### config.mk
export PLATFORM = asap7
export DESIGN_NAME = misr
export DESIGN_NICKNAME = d
export VERILOG_FILES = /design/src/rtl/adder_tb_pkg.sv /design/src/rtl/adder_response_checker_misr.sv
export SDC_FILE = /design/constraint.sdc
export NUM_CORES = 1
export LEC_CHECK = 0
export ABC_AREA = 0
export BUFFER_PORTS_ARGS = -buffer_cell BUFx2_ASAP7_75t_R
export CAP_MARGIN = 0
export CORE_AREA = 1 1 22.1 38
export CORNER = BC
export DETAILED_ROUTE_END_ITERATION = 8
export DIE_AREA = 0 0 23.1 39
export PLACE_DENSITY = 0.68
export SYNTH_ARGS = -nofsm -noshare
export SYNTH_HDL_FRONTEND = slang
export SYNTH_SLANG_ARGS = --single-unit
### constraint.sdc
# times in ps, capacitances in fF
create_clock -name clk -period 870 [get_ports clk]
set_clock_uncertainty 10 [all_clocks]
set_input_delay 43.5 -clock clk [delete_from_list [all_inputs] [get_ports clk]]
set_output_delay 43.5 -clock clk [all_outputs]
set_load 5 [all_outputs]
### src/rtl/adder_tb_pkg.sv
// Shared definitions for the adder regression checkers: run-state encoding,
// default sizes and the MISR seed.
package adder_tb_pkg;

  typedef enum logic [1:0] {
    IDLE = 2'd0,
    RUN  = 2'd1,
    DONE = 2'd2
  } state_t;

  localparam int N_DEFAULT           = 256;
  localparam int NUM_VECTORS_DEFAULT = 30000;
  localparam int MISR_SEED           = 0;

endpackage

### src/rtl/adder_response_checker_misr.sv
// Multiple-input signature register, polynomial x^w + 1: rotate left by one
// and fold in the new word whenever en is high.
module misr
  import adder_tb_pkg::*;
#(
  parameter int w = N_DEFAULT + 1
) (
  input  logic         clk,
  input  logic         rst,
  input  logic         clr,
  input  logic         en,
  input  logic [w-1:0] d,
  output logic [w-1:0] sig
);

  logic [w-1:0] r_sig;

  // clr wins over en so a restart never folds a stale word into the new run
  always_ff @(posedge clk or posedge rst) begin
    if (rst) begin
      r_sig <= w'(MISR_SEED);
    end else if (clr) begin
      r_sig <= w'(MISR_SEED);
    end else if (en) begin
      r_sig <= {r_sig[w-2:0], r_sig[w-1]} ^ d;
    end
  end

  assign sig = r_sig;

endmodule

### asap7_excerpts/config.mk
# Some lines of asap7/config.mk
# The design's config.mk overrides what is set with ?=.
export DONT_USE_CELLS          = *x1p*_ASAP7* *xp*_ASAP7*
export DONT_USE_CELLS          += SDF* ICG*
export IO_PLACER_H             ?= M4
export IO_PLACER_V             ?= M5
export MIN_ROUTING_LAYER       ?= M2
export MIN_CLK_ROUTING_LAYER   ?= M4
export MAX_ROUTING_LAYER       ?= M7
### asap7_excerpts/tech.lef
# Some lines of asap7/lef/asap7_tech_1x_201209.lef
LAYER M1
  TYPE ROUTING ;
  DIRECTION VERTICAL ;
  PITCH 0.036 ;
  WIDTH 0.018 ;
END M1
LAYER M2
  TYPE ROUTING ;
  DIRECTION HORIZONTAL ;
  WIDTH 0.018 ;
  PITCH 0.045 0.036 ;
END M2
LAYER M3
  TYPE ROUTING ;
  DIRECTION VERTICAL ;
  PITCH 0.036 ;
  WIDTH 0.018 ;
END M3
LAYER M4
  TYPE ROUTING ;
  DIRECTION HORIZONTAL ;
  PITCH 0.048 ;
  WIDTH 0.024 ;
END M4
LAYER M5
  TYPE ROUTING ;
  DIRECTION VERTICAL ;
  PITCH 0.048 ;
  WIDTH 0.024 ;
END M5
LAYER M6
  TYPE ROUTING ;
  DIRECTION HORIZONTAL ;
  PITCH 0.064 ;
  WIDTH 0.032 ;
END M6
LAYER M7
  TYPE ROUTING ;
  DIRECTION VERTICAL ;
  PITCH 0.064 ;
  WIDTH 0.032 ;
  TYPE ROUTING ;
  DIRECTION VERTICAL ;
END M7
# Some lines of asap7/lef/asap7sc7p5t_28_R_1x_220121a.lef
SITE asap7sc7p5t
  CLASS CORE ;
  SIZE 0.054 BY 0.270 ;
END asap7sc7p5t
### asap7_excerpts/setRC.tcl
# Some lines of asap7/setRC.tcl
# Resistance in kohm and capacitance in fF, per um of wire. Final timing uses extracted values instead.
set_layer_rc -layer M2 -resistance 4.62311E-02 -capacitance 1.84542E-01
set_layer_rc -layer M3 -resistance 3.63251E-02 -capacitance 1.53955E-01
set_layer_rc -layer M4 -resistance 2.03083E-02 -capacitance 1.89434E-01
set_layer_rc -layer M5 -resistance 1.93005E-02 -capacitance 1.71593E-01
set_layer_rc -layer M6 -resistance 1.18619E-02 -capacitance 1.76146E-01
set_layer_rc -layer M7 -resistance 1.25311E-02 -capacitance 1.47030E-01
set_wire_rc -signal -resistance 3.23151E-02 -capacitance 1.73323E-01
set_wire_rc -clock -resistance 5.13971E-02 -capacitance 1.44549E-01
### asap7_excerpts/cells.lib
/* Parts of the Liberty data used for synthesis and timing (excerpt, values as in the source).
   Cells: for some kinds of gate, the type with the most total area after synthesis of the first
   run. It also covers part of the worst setup path after synthesis of the first run. Delay tables
   are given for some arcs of that path, cut to the rows and columns near its slews and loads. Units
   and nominal conditions, the same in each file, are given once. Other cells, attributes and tables
   are omitted. */
/* asap7/lib/NLDM/asap7sc7p5t_AO_RVT_FF_nldm_211120.lib.gz */
library (asap7sc7p5t_AO_RVT_FF_nldm_211120) {
  delay_model : table_lookup;
  capacitive_load_unit (1,ff);
  leakage_power_unit : "1pW";
  time_unit : "1ps";
  voltage_unit : "1V";
  nom_temperature : 0;
  nom_voltage : 0.77;
  operating_conditions (PVT_0P77V_0C) {
    process : 1;
    temperature : 0;
    voltage : 0.77;
  }
  lu_table_template (delay_template_7x7_x1) {
    variable_1 : input_net_transition;
    variable_2 : total_output_net_capacitance;
  }
  cell (AO31x2_ASAP7_75t_R) {
    area : 0.23328;
    leakage_power () {
      value : 141.733;
    }
    pin (Y) {
      direction : output;
      function : "(A1 * A2 * A3) + (B)";
      max_capacitance : 92.16;
      timing () {
        related_pin : "A1";
        timing_sense : positive_unate;
        timing_type : combinational;
        cell_rise (delay_template_7x7_x1) {
          index_1 ("10, 20, 40, 80");
          index_2 ("1.44, 2.88, 5.76");
          values ( \
            "16.7614, 19.3147, 23.635", \
            "19.2428, 21.7983, 26.1826", \
            "22.7915, 25.3844, 29.8431", \
            "27.7916, 30.3608, 34.7524" \
          );
        }
      }
    }
    pin (A1) {
      direction : input;
      capacitance : 1.23661;
    }
    pin (A2) {
      direction : input;
      capacitance : 1.15767;
    }
    pin (A3) {
      direction : input;
      capacitance : 1.1476;
    }
    pin (B) {
      direction : input;
      capacitance : 0.995971;
    }
  }
}
/* asap7/lib/NLDM/asap7sc7p5t_INVBUF_RVT_FF_nldm_220122.lib.gz */
library (asap7sc7p5t_INVBUF_RVT_FF_nldm_211120) {
  lu_table_template (delay_template_7x7_x1) {
    variable_1 : input_net_transition;
    variable_2 : total_output_net_capacitance;
  }
  cell (BUFx3_ASAP7_75t_R) {
    area : 0.08748;
    pin (Y) {
      direction : output;
      function : "A";
      max_capacitance : 92.16;
      timing () {
        related_pin : "A";
        timing_sense : positive_unate;
        timing_type : combinational;
        cell_rise (delay_template_7x7_x1) {
          index_1 ("5, 10, 20");
          index_2 ("11.52, 23.04, 46.08");
          values ( \
            "21.4832, 31.7658, 52.1587", \
            "22.9715, 33.2555, 53.6453", \
            "25.6585, 35.9459, 56.3511" \
          );
        }
      }
    }
    pin (A) {
      direction : input;
      capacitance : 0.693513;
    }
  }
  cell (BUFx4f_ASAP7_75t_R) {
    area : 0.11664;
    pin (Y) {
      direction : output;
      function : "A";
      max_capacitance : 184.32;
      timing () {
        related_pin : "A";
        timing_sense : positive_unate;
        timing_type : combinational;
        cell_rise (delay_template_7x7_x1) {
          index_1 ("10, 20, 40");
          index_2 ("5.76, 11.52, 23.04");
          values ( \
            "16.171, 20.2855, 28.1012", \
            "18.815, 22.9114, 30.6994", \
            "22.4149, 26.6022, 34.4183" \
          );
        }
      }
    }
    pin (A) {
      direction : input;
      capacitance : 1.08995;
    }
  }
  cell (INVx3_ASAP7_75t_R) {
    area : 0.0729;
    pin (Y) {
      direction : output;
      function : "!A";
      max_capacitance : 92.16;
      timing () {
        related_pin : "A";
        timing_sense : negative_unate;
        timing_type : combinational;
        cell_rise (delay_template_7x7_x1) {
          index_1 ("5, 10, 20, 40");
          index_2 ("2.88, 5.76, 11.52");
          values ( \
            "5.65107, 8.23892, 13.3623", \
            "7.24391, 9.95335, 15.153", \
            "9.47072, 13.0249, 18.538", \
            "12.661, 17.4437, 24.6843" \
          );
        }
      }
    }
    pin (A) {
      direction : input;
      capacitance : 1.95945;
    }
  }
}
/* asap7/lib/NLDM/asap7sc7p5t_SIMPLE_RVT_FF_nldm_211120.lib.gz */
library (asap7sc7p5t_SIMPLE_RVT_FF_nldm_250407) {
  cell (NOR3x1_ASAP7_75t_R) {
    area : 0.16038;
    cell_leakage_power : 48.4867;
    leakage_power () {
      value : 48.4867;
    }
    pin (Y) {
      direction : output;
      function : "(!A * !B * !C)";
      max_capacitance : 46.08;
    }
    pin (A) {
      direction : input;
      capacitance : 1.43523;
    }
    pin (B) {
      direction : input;
      capacitance : 1.39649;
    }
    pin (C) {
      direction : input;
      capacitance : 1.3572;
    }
  }
  cell (XNOR2x2_ASAP7_75t_R) {
    area : 0.16038;
    cell_leakage_power : 154.365;
    leakage_power () {
      value : 154.365;
    }
    pin (Y) {
      direction : output;
      function : "(A * B) + (!A * !B)";
      max_capacitance : 92.16;
    }
    pin (A) {
      direction : input;
      capacitance : 1.08224;
    }
    pin (B) {
      direction : input;
      capacitance : 1.01434;
    }
  }
}
/* asap7/lib/NLDM/asap7sc7p5t_SEQ_RVT_FF_nldm_220123.lib */
library (asap7sc7p5t_SEQ_RVT_FF_nldm_220123) {
  cell (DFFASRHQNx1_ASAP7_75t_R) {
    area : 0.37908;
    leakage_power () {
      value : 190.671;
    }
    pin (QN) {
      direction : output;
      function : "IQN";
      max_capacitance : 46.08;
    }
    pin (CLK) {
      direction : input;
      capacitance : 0.503152;
    }
    pin (D) {
      direction : input;
      capacitance : 0.623429;
    }
    pin (RESETN) {
      direction : input;
      capacitance : 0.802909;
    }
    pin (SETN) {
      direction : input;
      capacitance : 1.16446;
    }
    ff (IQN,IQNN) {
      clear : "!SETN";
      clocked_on : "CLK";
      next_state : "!D";
      preset : "!RESETN";
    }
  }
}
The excerpt's cells in the synthesized netlist of the first run
cells by type
  cell              number  total area (um^2)
  DFFASRHQNx1       257     97.424
  AO31x2            257     59.953
  XNOR2x2           257     41.218
  NOR3x1            243     38.972
  BUFx3             30      2.624
  BUFx4f            3       0.350
  INVx3             1       0.073
  other types (10)  354     28.591
  all cells         1402    269.205

Worst setup path after synthesis of the first run, arc by arc
OpenSTA, ideal clock, no wires.

start of the path
  path kind = in2reg
  input arrival = 43.5 ps

arcs
  cell    timing arc  transitions  input slew (ps)  fanout  output load (fF)  cell delay (ps)  output arrival (ps)
  BUFx6f  A->Y        fall->fall   0.0              6       9.64              13.4             56.9
  INVx3   A->Y        fall->rise   11.6             5       3.63              8.3              65.3
  BUFx4f  A->Y        rise->rise   10.3             10      10.62             19.7             85.0
  BUFx3   A->Y        rise->rise   18.9             10      12.20             26.0             111.0
  AO31x2  A1->Y       rise->rise   27.4             1       0.62              19.1             130.1

end of the path
  arrival = 130.1 ps
  data required time = 845.3 ps
  path slack = 715.2 ps

==> results of run 1 <==
metal layers:
layer | vias up | global-route usage, % | wire length (um)
M6 | 2 | 0 | 0
M5 | 2 | 2.075 | 237
M1 | 6264 | - | -
M3 | 1085 | 16.01 | 2950
M4 | 193 | 2.629 | 648
M7 | - | 0 | 3
M2 | 9527 | 18.09 | 2290
kinds of logic after synthesis:
| group | count (synthesis) |
|---|---|
| other cells | 1 |
| buf+inv | 373 |
| flops | 257 |
| compound gates | 257 |
| xor+xnor | 257 |
| simple gates | 257 |
stage by stage:
step / hold slack [ps] / std cells
after global routing: 1.705 / 2643
after global placement: 43.81 / 2347
final: 6.556 / 2643
after detailed placement: 44.03 / 2347
after floorplan: 42.19 / 1658
after CTS: 0.01444 / 2636
worst min path at each step:
| stage | from | to | slack (ps) | depth (start not counted) |
|---|---|---|---|---|
| 2_1_floorplan | sig[175] | sig[175] | 42 | 2 |
| 3_3_place_gp | sig[65] | sig[65] | 44 | 2 |
| 3_5_place_dp | sig[187] | sig[187] | 44 | 2 |
| 4_1_cts | d[185] | sig[185] | 0.01 | 4 |
| 5_1_grt | d[160] | sig[160] | 2 | 4 |
| 6_report | d[29] | sig[29] | 7 | 4 |
critical path, delay by kind of cell:
kind / cells / cell delay, ps
AO/OA/AOI/OAI: 1 / 34
buffers and inverters: 4 / 187
final cells by class:
type / instances / area share [%]
Sequential cell: 257 / 28.79
Inverter: 259 / 3.399
Multi-Input combinational cell: 771 / 42.61
Clock buffer: 20 / 1.525
Timing Repair Buffer: 804 / 17.94
Clock inverter: 3 / 0.07323
Tie cell: 257 / 3.321
Tap cell: 272 / 2.344
placed cells by master, fill, tap and decap left out:
master,instances
AO31x2,257
BUFx12,2
BUFx16f,15
BUFx2,786
BUFx24,1
BUFx3,4
BUFx6f,10
BUFx8,6
DFFASRHQNx1,257
INVx1,257
INVx11,1
INVx3,2
INVx4,2
NOR3x1,243
NOR3x2,14
TIEHIx1,257
XNOR2x2,257
power by group:
part | internal [mW] | switching (mW)
Sequential | 0.347 | 0.0559
Clock | 0.167 | 0.158
Combinational | 0.216 | 0.227
timing repair:
action,4_1_cts,5_1_grt
endpoints found under the hold margin,259,2
gates resized for setup,0,0
hold buffers,266,3
==> impl_metrics.ini, run 1 <==
[route]
post-route-drc-count = 0
drt.antenna.violating_nets = 0
wire_per_inst_um = 2.319
drt_iter0_markers = 397
vias = 17070
wirelength_mm = 6.129
vias_per_cell = 6.460
drtPass1Iterations = 4

[synth]
synth_cell_types = 17
synth_ff_type = DFFASRHQNx1
ys_warn_count = 1
syn_area_sq_um = 269.2
syn_area_per_cell_sq_um = 0.1920
synth_sequential_area_ratio_pct = 36.19
synth_comb_area_leader = compound AO/OA/AOI/OAI gates
synth.most_common_cell = INVx1
yosys.area_share.simple_pct = 15.99
synth_common_cells = INVx1 (258), AO31x2 (257), DFFASRHQNx1 (257), XNOR2x2 (257), NOR3x1 (243)
yosys.area.top_type = DFFASRHQNx1
ys_ff_latch = 257
synthTopCellsByArea = DFFASRHQNx1 (36%), AO31x2 (22%), XNOR2x2 (15%), NOR3x1 (14%), INVx1 (4.2%)
synth_fa_ha_area_share_pct = 0
async_flop_share_pct = 100.0
synth_compound_area_share_pct = 22.27
syn_inst = 1402
synthXorXnorAreaFrac_pct = 15.31
synth_top_area_share_pct = 36.19

[critical_path]
endpoint_kind = flop
crit_path_end = sig[205]
ff2ff_path_depth = 2
start_kind = primary input
setup.worst_path.class = in -> reg
slowest_delay_ps = 65
r2r_end = sig[3]
worst_path_max_delay_cell = INVx11
path_cells = BUFx8 -> INVx11 -> BUFx16f -> BUFx6f -> AO31x2
timing.rr.start = sig[2]
r2r_slack_ps = 737
required_ps = 908
worstPathArrival_ps = 481
critPathLaunch = clr
critPathMaxFanout = 69

[outcome]
status = complete, no violations

[worst_hold_path]
hold_class = in -> reg

[timing]
fin_crit_sh_pct = 50.97
worst_slack_ps = 426.5
slew_violations = 0
relSlewSlack_pct = 4.674
worstMarginPinSlew_ps = 305.0
timing.fmax_mhz = 2255
timing.setup.tns_ps = 0
fin_crit_ps = 443.5
rsz0062_at_grt = false
setup_viol = 0
hold_viol = 0

[die]
die_area_sq_um = 900.9
core.rowCount = 136
initial_core_util_pct = 34.81
ios = 518
die_h_um = 39
core_area_sq_um = 773.3
die_x_um = 23.10

[power_and_ir_drop]
peakVddDrop_mv = 2.735
p_total_mw = 1.171
powerDensity_nw_per_um2 = 3460
cellLeakagePower_nw = 151.3

[place]
io_buffers = 517
place_ws_ps = 484.8
dpl-instance-area_sq_um = 312.0
place_congestion = 0.5595
hpwl_mm = 4.404

[final_layout]
multi_input_area_sq_um = 144.2
largest_register_ffs = 257
final_cell_area_sq_um = 338.4
seqCellArea_sq_um = 97.42
antenna_cells = 0
drive_gt1_share_pct = 57.23
nets = 2625
area_delta_synth_final_pct = 25.72
fin_util_pct = 43.77
nFillCells = 3097

[clock_tree]
cts_tree = done
htree_levels = 1
root_buffer = BUFx8
clk_pin_slew_ps = 17
clockBufferDepth = 3
clkLatencyLatePin_ps = 68
cts.sinks = 257
post-cts-setup-buffers = 0
numCtsBuffers = 14

[global_routing]
grtUsageTotal_pct = 7.938
grt_pass1_wl_mm = 9.338
grt_overflow = 0
grt_max_degree = 138
grt_pass1_vias = 16570

[flow_run]
maxCapViolations = 0
Note: power is estimated with default switching activity, not from simulation.
==> inputs of run 2 (changes only) <==
==> constraint.sdc (replaced) <==
# times in ps, capacitances in fF
create_clock -name clk -period 440 [get_ports clk]
set_clock_uncertainty 10 [all_clocks]
set_input_delay 22 -clock clk [delete_from_list [all_inputs] [get_ports clk]]
set_output_delay 22 -clock clk [all_outputs]
set_load 5 [all_outputs]
==> run 2 against run 1 <==
Sequential power is 99% higher. Worst setup slack lost 220 ps. Final area grew 11%. Non-clock buffer count is 519 higher. Global-route usage is 0.47 points higher. Via count is 15% higher. Wire length increased by 12%. Largest power group unchanged. Critical path depth did not move. Highest routed layer unchanged. Combinational power is 140% higher. Final cell count up 20%. Total power is 120% higher. Hold slack lost 1.5 ps.
==> impl_metrics.ini, run 2 (synthesized netlist as in run 1, its figures left out) <==
[clock_tree]
root_buffer = BUFx8
clk_pin_slew_ps = 14
cts.sinks = 257
htree_levels = 1
numCtsBuffers = 15
clockBufferDepth = 3
clkLatencyLatePin_ps = 67
cts_tree = done

[final_layout]
nFillCells = 2866
largest_register_ffs = 257
drive_gt1_share_pct = 64.94
multi_input_area_sq_um = 144.2
final_cell_area_sq_um = 376.7
layout_commonest_cell = BUFx2
nets = 3145
antenna_cells = 0
seqCellArea_sq_um = 97.42
area_delta_synth_final_pct = 39.94

[route]
vias_per_cell = 6.232
drt.antenna.violating_nets = 0
drtPass1Iterations = 4
wire_per_inst_um = 2.165
vias = 19720
post-route-drc-count = 0
wirelength_mm = 6.850
drt_iter0_markers = 377

[critical_path]
r2r_slack_ps = 299
crit_buf_inv = 4
worstPathArrival_ps = 271
setup.worst_path.class = in -> reg
start_kind = primary input
worst_path_max_delay_cell = INVx11
path_cells = BUFx8 -> INVx11 -> BUFx16f -> BUFx3 -> AO31x2
slowest_delay_ps = 42
endpoint_kind = flop
required_ps = 479
critPathMaxFanout = 73
crit_family = buffers and inverters

[flow_run]
maxCapViolations = 0

[power_and_ir_drop]
seqPwrFrac_pct = 31.5
pwr-share-comb_pct = 41.7
p_sw_share_pct = 36.73
pwr-share-clk_pct = 26.7
powerDensity_nw_per_um2 = 6744
peakVddDrop_mv = 5.877
p_int_mw = 1.607
p_total_mw = 2.541
netSwitchingPower_mw = 0.9330
cellLeakagePower_nw = 174.3

[place]
place_congestion = 0.5649
io_buffers = 517
hpwl_mm = 4.604
dpl-instance-area_sq_um = 314.1

[worst_hold_path]
hold_class = in -> reg

[die]
ios = 518
die_h_um = 39
core.rowCount = 136
die_x_um = 23.10
die_area_sq_um = 900.9
core_area_sq_um = 773.3
initial_core_util_pct = 34.81

[timing]
setup_viol = 0
slew_violations = 0
relSlewSlack_pct = 37.40
fin_crit_sh_pct = 52.68
hold_viol = 0
fin_crit_ps = 231.8
timing.setup.tns_ps = 0
rsz0062_at_grt = false
timing.fmax_mhz = 4314
worstMarginPinSlew_ps = 200.3

[global_routing]
grt_overflow = 0
grt_pass1_wl_mm = 9.842
grt_pass1_vias = 17790
grtUsageTotal_pct = 8.409
grt_max_degree = 115

[outcome]
status = complete, no violations
run 2: routing by layer:
layer / vias to the layer above / track usage, % / wire, um
M5: 2 / 2.066 / 215
M1: 7307 / - / -
M7: - / 0 / 3
M3: 1300 / 17.21 / 3455
M4: 184 / 2.737 / 748
M6: 2 / 0 / 0
M2: 10920 / 19.03 / 2427
run 2: worst paths after layout:
kind                            startpoint  endpoint  cells after the start
max in group asynchronous              rst   sig[96]                      7
worst min register to register     sig[67]   sig[67]                      2
worst max-delay path                   clr   sig[12]                      5
min in group asynchronous              rst  sig[193]                      6
worst max register to register      sig[0]    sig[1]                      3
worst min-delay path                  d[2]    sig[2]                      5
run 2: cell type report:
type	instances	area share (%)
tie	257	2.984
inverter	259	3.061
multi-input combinational	771	38.28
clock inverter	4	0.1006
sequential	257	25.86
clock buffer	21	1.471
timing repair buffer	1323	26.13
tap	272	2.105
run 2: stage by stage:
step / setup slack (ps) / std cells / utilization (%) / hold WS (ps)
after floorplan: 167.6 / 1658 / - / 33.34
after global placement: 147.2 / 2364 / 40.61 / 38.87
after detailed placement: 154.8 / 2364 / 40.61 / 40.57
after CTS: 223.5 / 2868 / 45.89 / -26.88
after global routing: 202.0 / 3164 / 48.72 / 0.005003
final: 208.2 / 3164 / 48.72 / 5.084
run 2: worst min-delay path, delay by kind of cell:
family,cells,cell delay (ps)
AO/OA/AOI/OAI,1,15
XOR/XNOR,1,20
buffers and inverters,3,34
run 2: timing repair:
action,CTS,global route
hold buffers,479,295
setup buffers,0,0
hold endpoints to repair,328,99
resized for setup,0,0
run 2: power groups by stage:
stage	Sequential, mW	Clock, mW	Combinational, mW
after floorplan	0.797	0	0.670
after global placement	0.813	0	0.817
after CTS	0.801	0.691	0.965
final	0.801	0.679	1.06
after detailed placement	0.813	0	0.823
after global routing	0.806	0.715	1.10
==> inputs of run 3 (changes only) <==
--- a/config.mk
+++ b/config.mk
@@ -12,7 +12,7 @@
 export CORNER = BC
 export DETAILED_ROUTE_END_ITERATION = 8
 export DIE_AREA = 0 0 23.1 39
-export PLACE_DENSITY = 0.68
+export PLACE_DENSITY = 0.7
 export SYNTH_ARGS = -nofsm -noshare
 export SYNTH_HDL_FRONTEND = slang
 export SYNTH_SLANG_ARGS = --single-unit
==> constraint.sdc (replaced) <==
# times in ps, capacitances in fF
create_clock -name clk -period 190 [get_ports clk]
set_clock_uncertainty 10 [all_clocks]
set_input_delay 9.5 -clock clk [delete_from_list [all_inputs] [get_ports clk]]
set_output_delay 9.5 -clock clk [all_outputs]
set_load 5 [all_outputs]
==> run 3 against run 2 <==
Worst setup slack worse by 200 ps. Final area is 7.0% higher. Sequential power up 130%. Flip-flop and latch count stayed put. Combinational power grew to 2.6 times the previous value. First-iteration DRC count fell by 11%. Critical path depth fell by 3. Final cell count up 10%. Global-route usage increased by 0.48 points. Register-to-register slack got worse by 270 ps. Via count is 11% higher. Critical path type is now reg -> out. Critical endpoint is now sig[256]. Largest power group unchanged.
==> impl_metrics.ini, run 3 (synthesized netlist as in run 1, its figures left out) <==
[critical_path]
path_cells = INVx1 -> BUFx2
r2r_slack_ps = 29
endpoint_kind = output pin
setup.worst_path.class = reg -> out
crit_path_end = sig[256]
critPathMaxFanout = 3
timing.rr.start = sig[2]
critPathLaunch = sig[256]
crit_buf_inv = 2
worst_path_max_delay_cell = DFFASRHQNx1
r2r_end = sig[3]
crit_family = flip-flops
start_kind = flop
required_ps = 171
worstPathArrival_ps = 162
slowest_delay_ps = 59
ff2ff_path_depth = 5
path_depth = 2

[clock_tree]
root_buffer = BUFx8
htree_levels = 1
post_cts_resized = 0
clk_pin_slew_ps = 16
clkLatencyLatePin_ps = 67
cts.sinks = 257
numCtsBuffers = 15
clockBufferDepth = 3
cts_tree = done

[route]
drt.antenna.violating_nets = 0
post-route-drc-count = 0
vias = 21980
wl_m4_um = 844
wl_m3_mm = 4.269
vias_per_cell = 6.293
wirelength_mm = 8.048
drtPass1Iterations = 4
wire_per_inst_um = 2.304
drt_iter0_markers = 337
wl_m2_mm = 2.649

[final_layout]
area_delta_synth_final_pct = 49.68
drive_gt1_share_pct = 68.52
nets = 3474
multi_input_area_sq_um = 144.2
nFillCells = 2707
largest_register_ffs = 257
seqCellArea_sq_um = 97.42
layout_commonest_cell = BUFx2
antenna_cells = 0

[die]
ios = 518
die_x_um = 23.10
core_area_sq_um = 773.3
die_area_sq_um = 900.9
core.rowCount = 136
die_h_um = 39
initial_core_util_pct = 34.81

[global_routing]
grt_max_degree = 73
grt_overflow = 0
grt_pass1_wl_mm = 10.34
grt_pass1_vias = 18410
grtUsageTotal_pct = 8.885

[timing]
relSlewSlack_pct = 40.79
timing.hold.ws_ps = 2.126
fin_crit_ps = 181.2
setup_viol = 0
hold_viol = 0
fin_crit_sh_pct = 95.36
slew_violations = 0
worstMarginPinSlew_ps = 189.5
timing.fmax_mhz = 5520

[place]
io_buffers = 517
place_congestion = 0.5615
hpwl_mm = 4.958

[worst_hold_path]
hold_class = in -> reg
holdPathStages = 6
hp-start = d[124]

[power_and_ir_drop]
p_total_mw = 6.074
cellLeakagePower_nw = 193.4
powerDensity_nw_per_um2 = 15070
peakVddDrop_mv = 11.35

[outcome]
status = complete, no violations

[flow_run]
maxCapViolations = 0
run 3: layer usage:
layer,track usage (%),up-vias,part of all wire (%)
M2,19.21,12160,33
M7,0,-,0
M5,2.066,0,3.5
M4,2.642,236,10
M1,-,7965,-
M6,0,0,0
M3,19.18,1618,53
run 3: report_power, final:
part | internal [mW] | switching [mW] | leakage (nW)
clock network | 0.701 | 0.775 | 5.03
logic | 1.49 | 1.25 | 161
registers | 1.59 | 0.267 | 27.4
total | 3.78 | 2.30 | 193
run 3: tightest hold or removal path, cell delays in order:
cell	delay, ps
BUFx2	10
BUFx2	12
BUFx2	13
XNOR2x2	18
BUFx2	13
AO31x2	14
run 3: what timing repair did:
action / in CTS / in global routing
hold buffers: 493 / 543
setup buffers: 1 / 6
endpoints found under the hold margin: 514 / 142
endpoints found under the setup margin: 1 / 3
run 3: worst min path at each step:
stage,end,slack (ps)
finish,sig[124],2
global route,sig[122],-1
CTS,sig[187],-41
detailed placement,sig[153],15
global placement,sig[196],15
floorplan,sig[28],21
run 3: area by class of cell:
class | count | share of cell area (%)
clock buffer | 19 | 1.158
tie | 257 | 2.790
multi-input combinational | 771 | 35.79
sequential | 257 | 24.18
timing repair buffer | 1652 | 30.99
inverter | 259 | 2.862
tap | 272 | 1.968
clock inverter | 6 | 0.2569
run 3: through the flow:
step	cell area [sq um]	setup slack (ps)	util (%)	TNS [ps]	cells
after CTS	362.8	2.106	46.92	0	2944
after detailed placement	321.1	28.56	41.52	0	2425
after global placement	321.1	31.75	41.52	0	2425
final	402.9	8.824	52.10	0	3493
after floorplan	280.4	13.83	-	0	1658
after global routing	402.9	-0.6656	52.10	-0.6656	3493
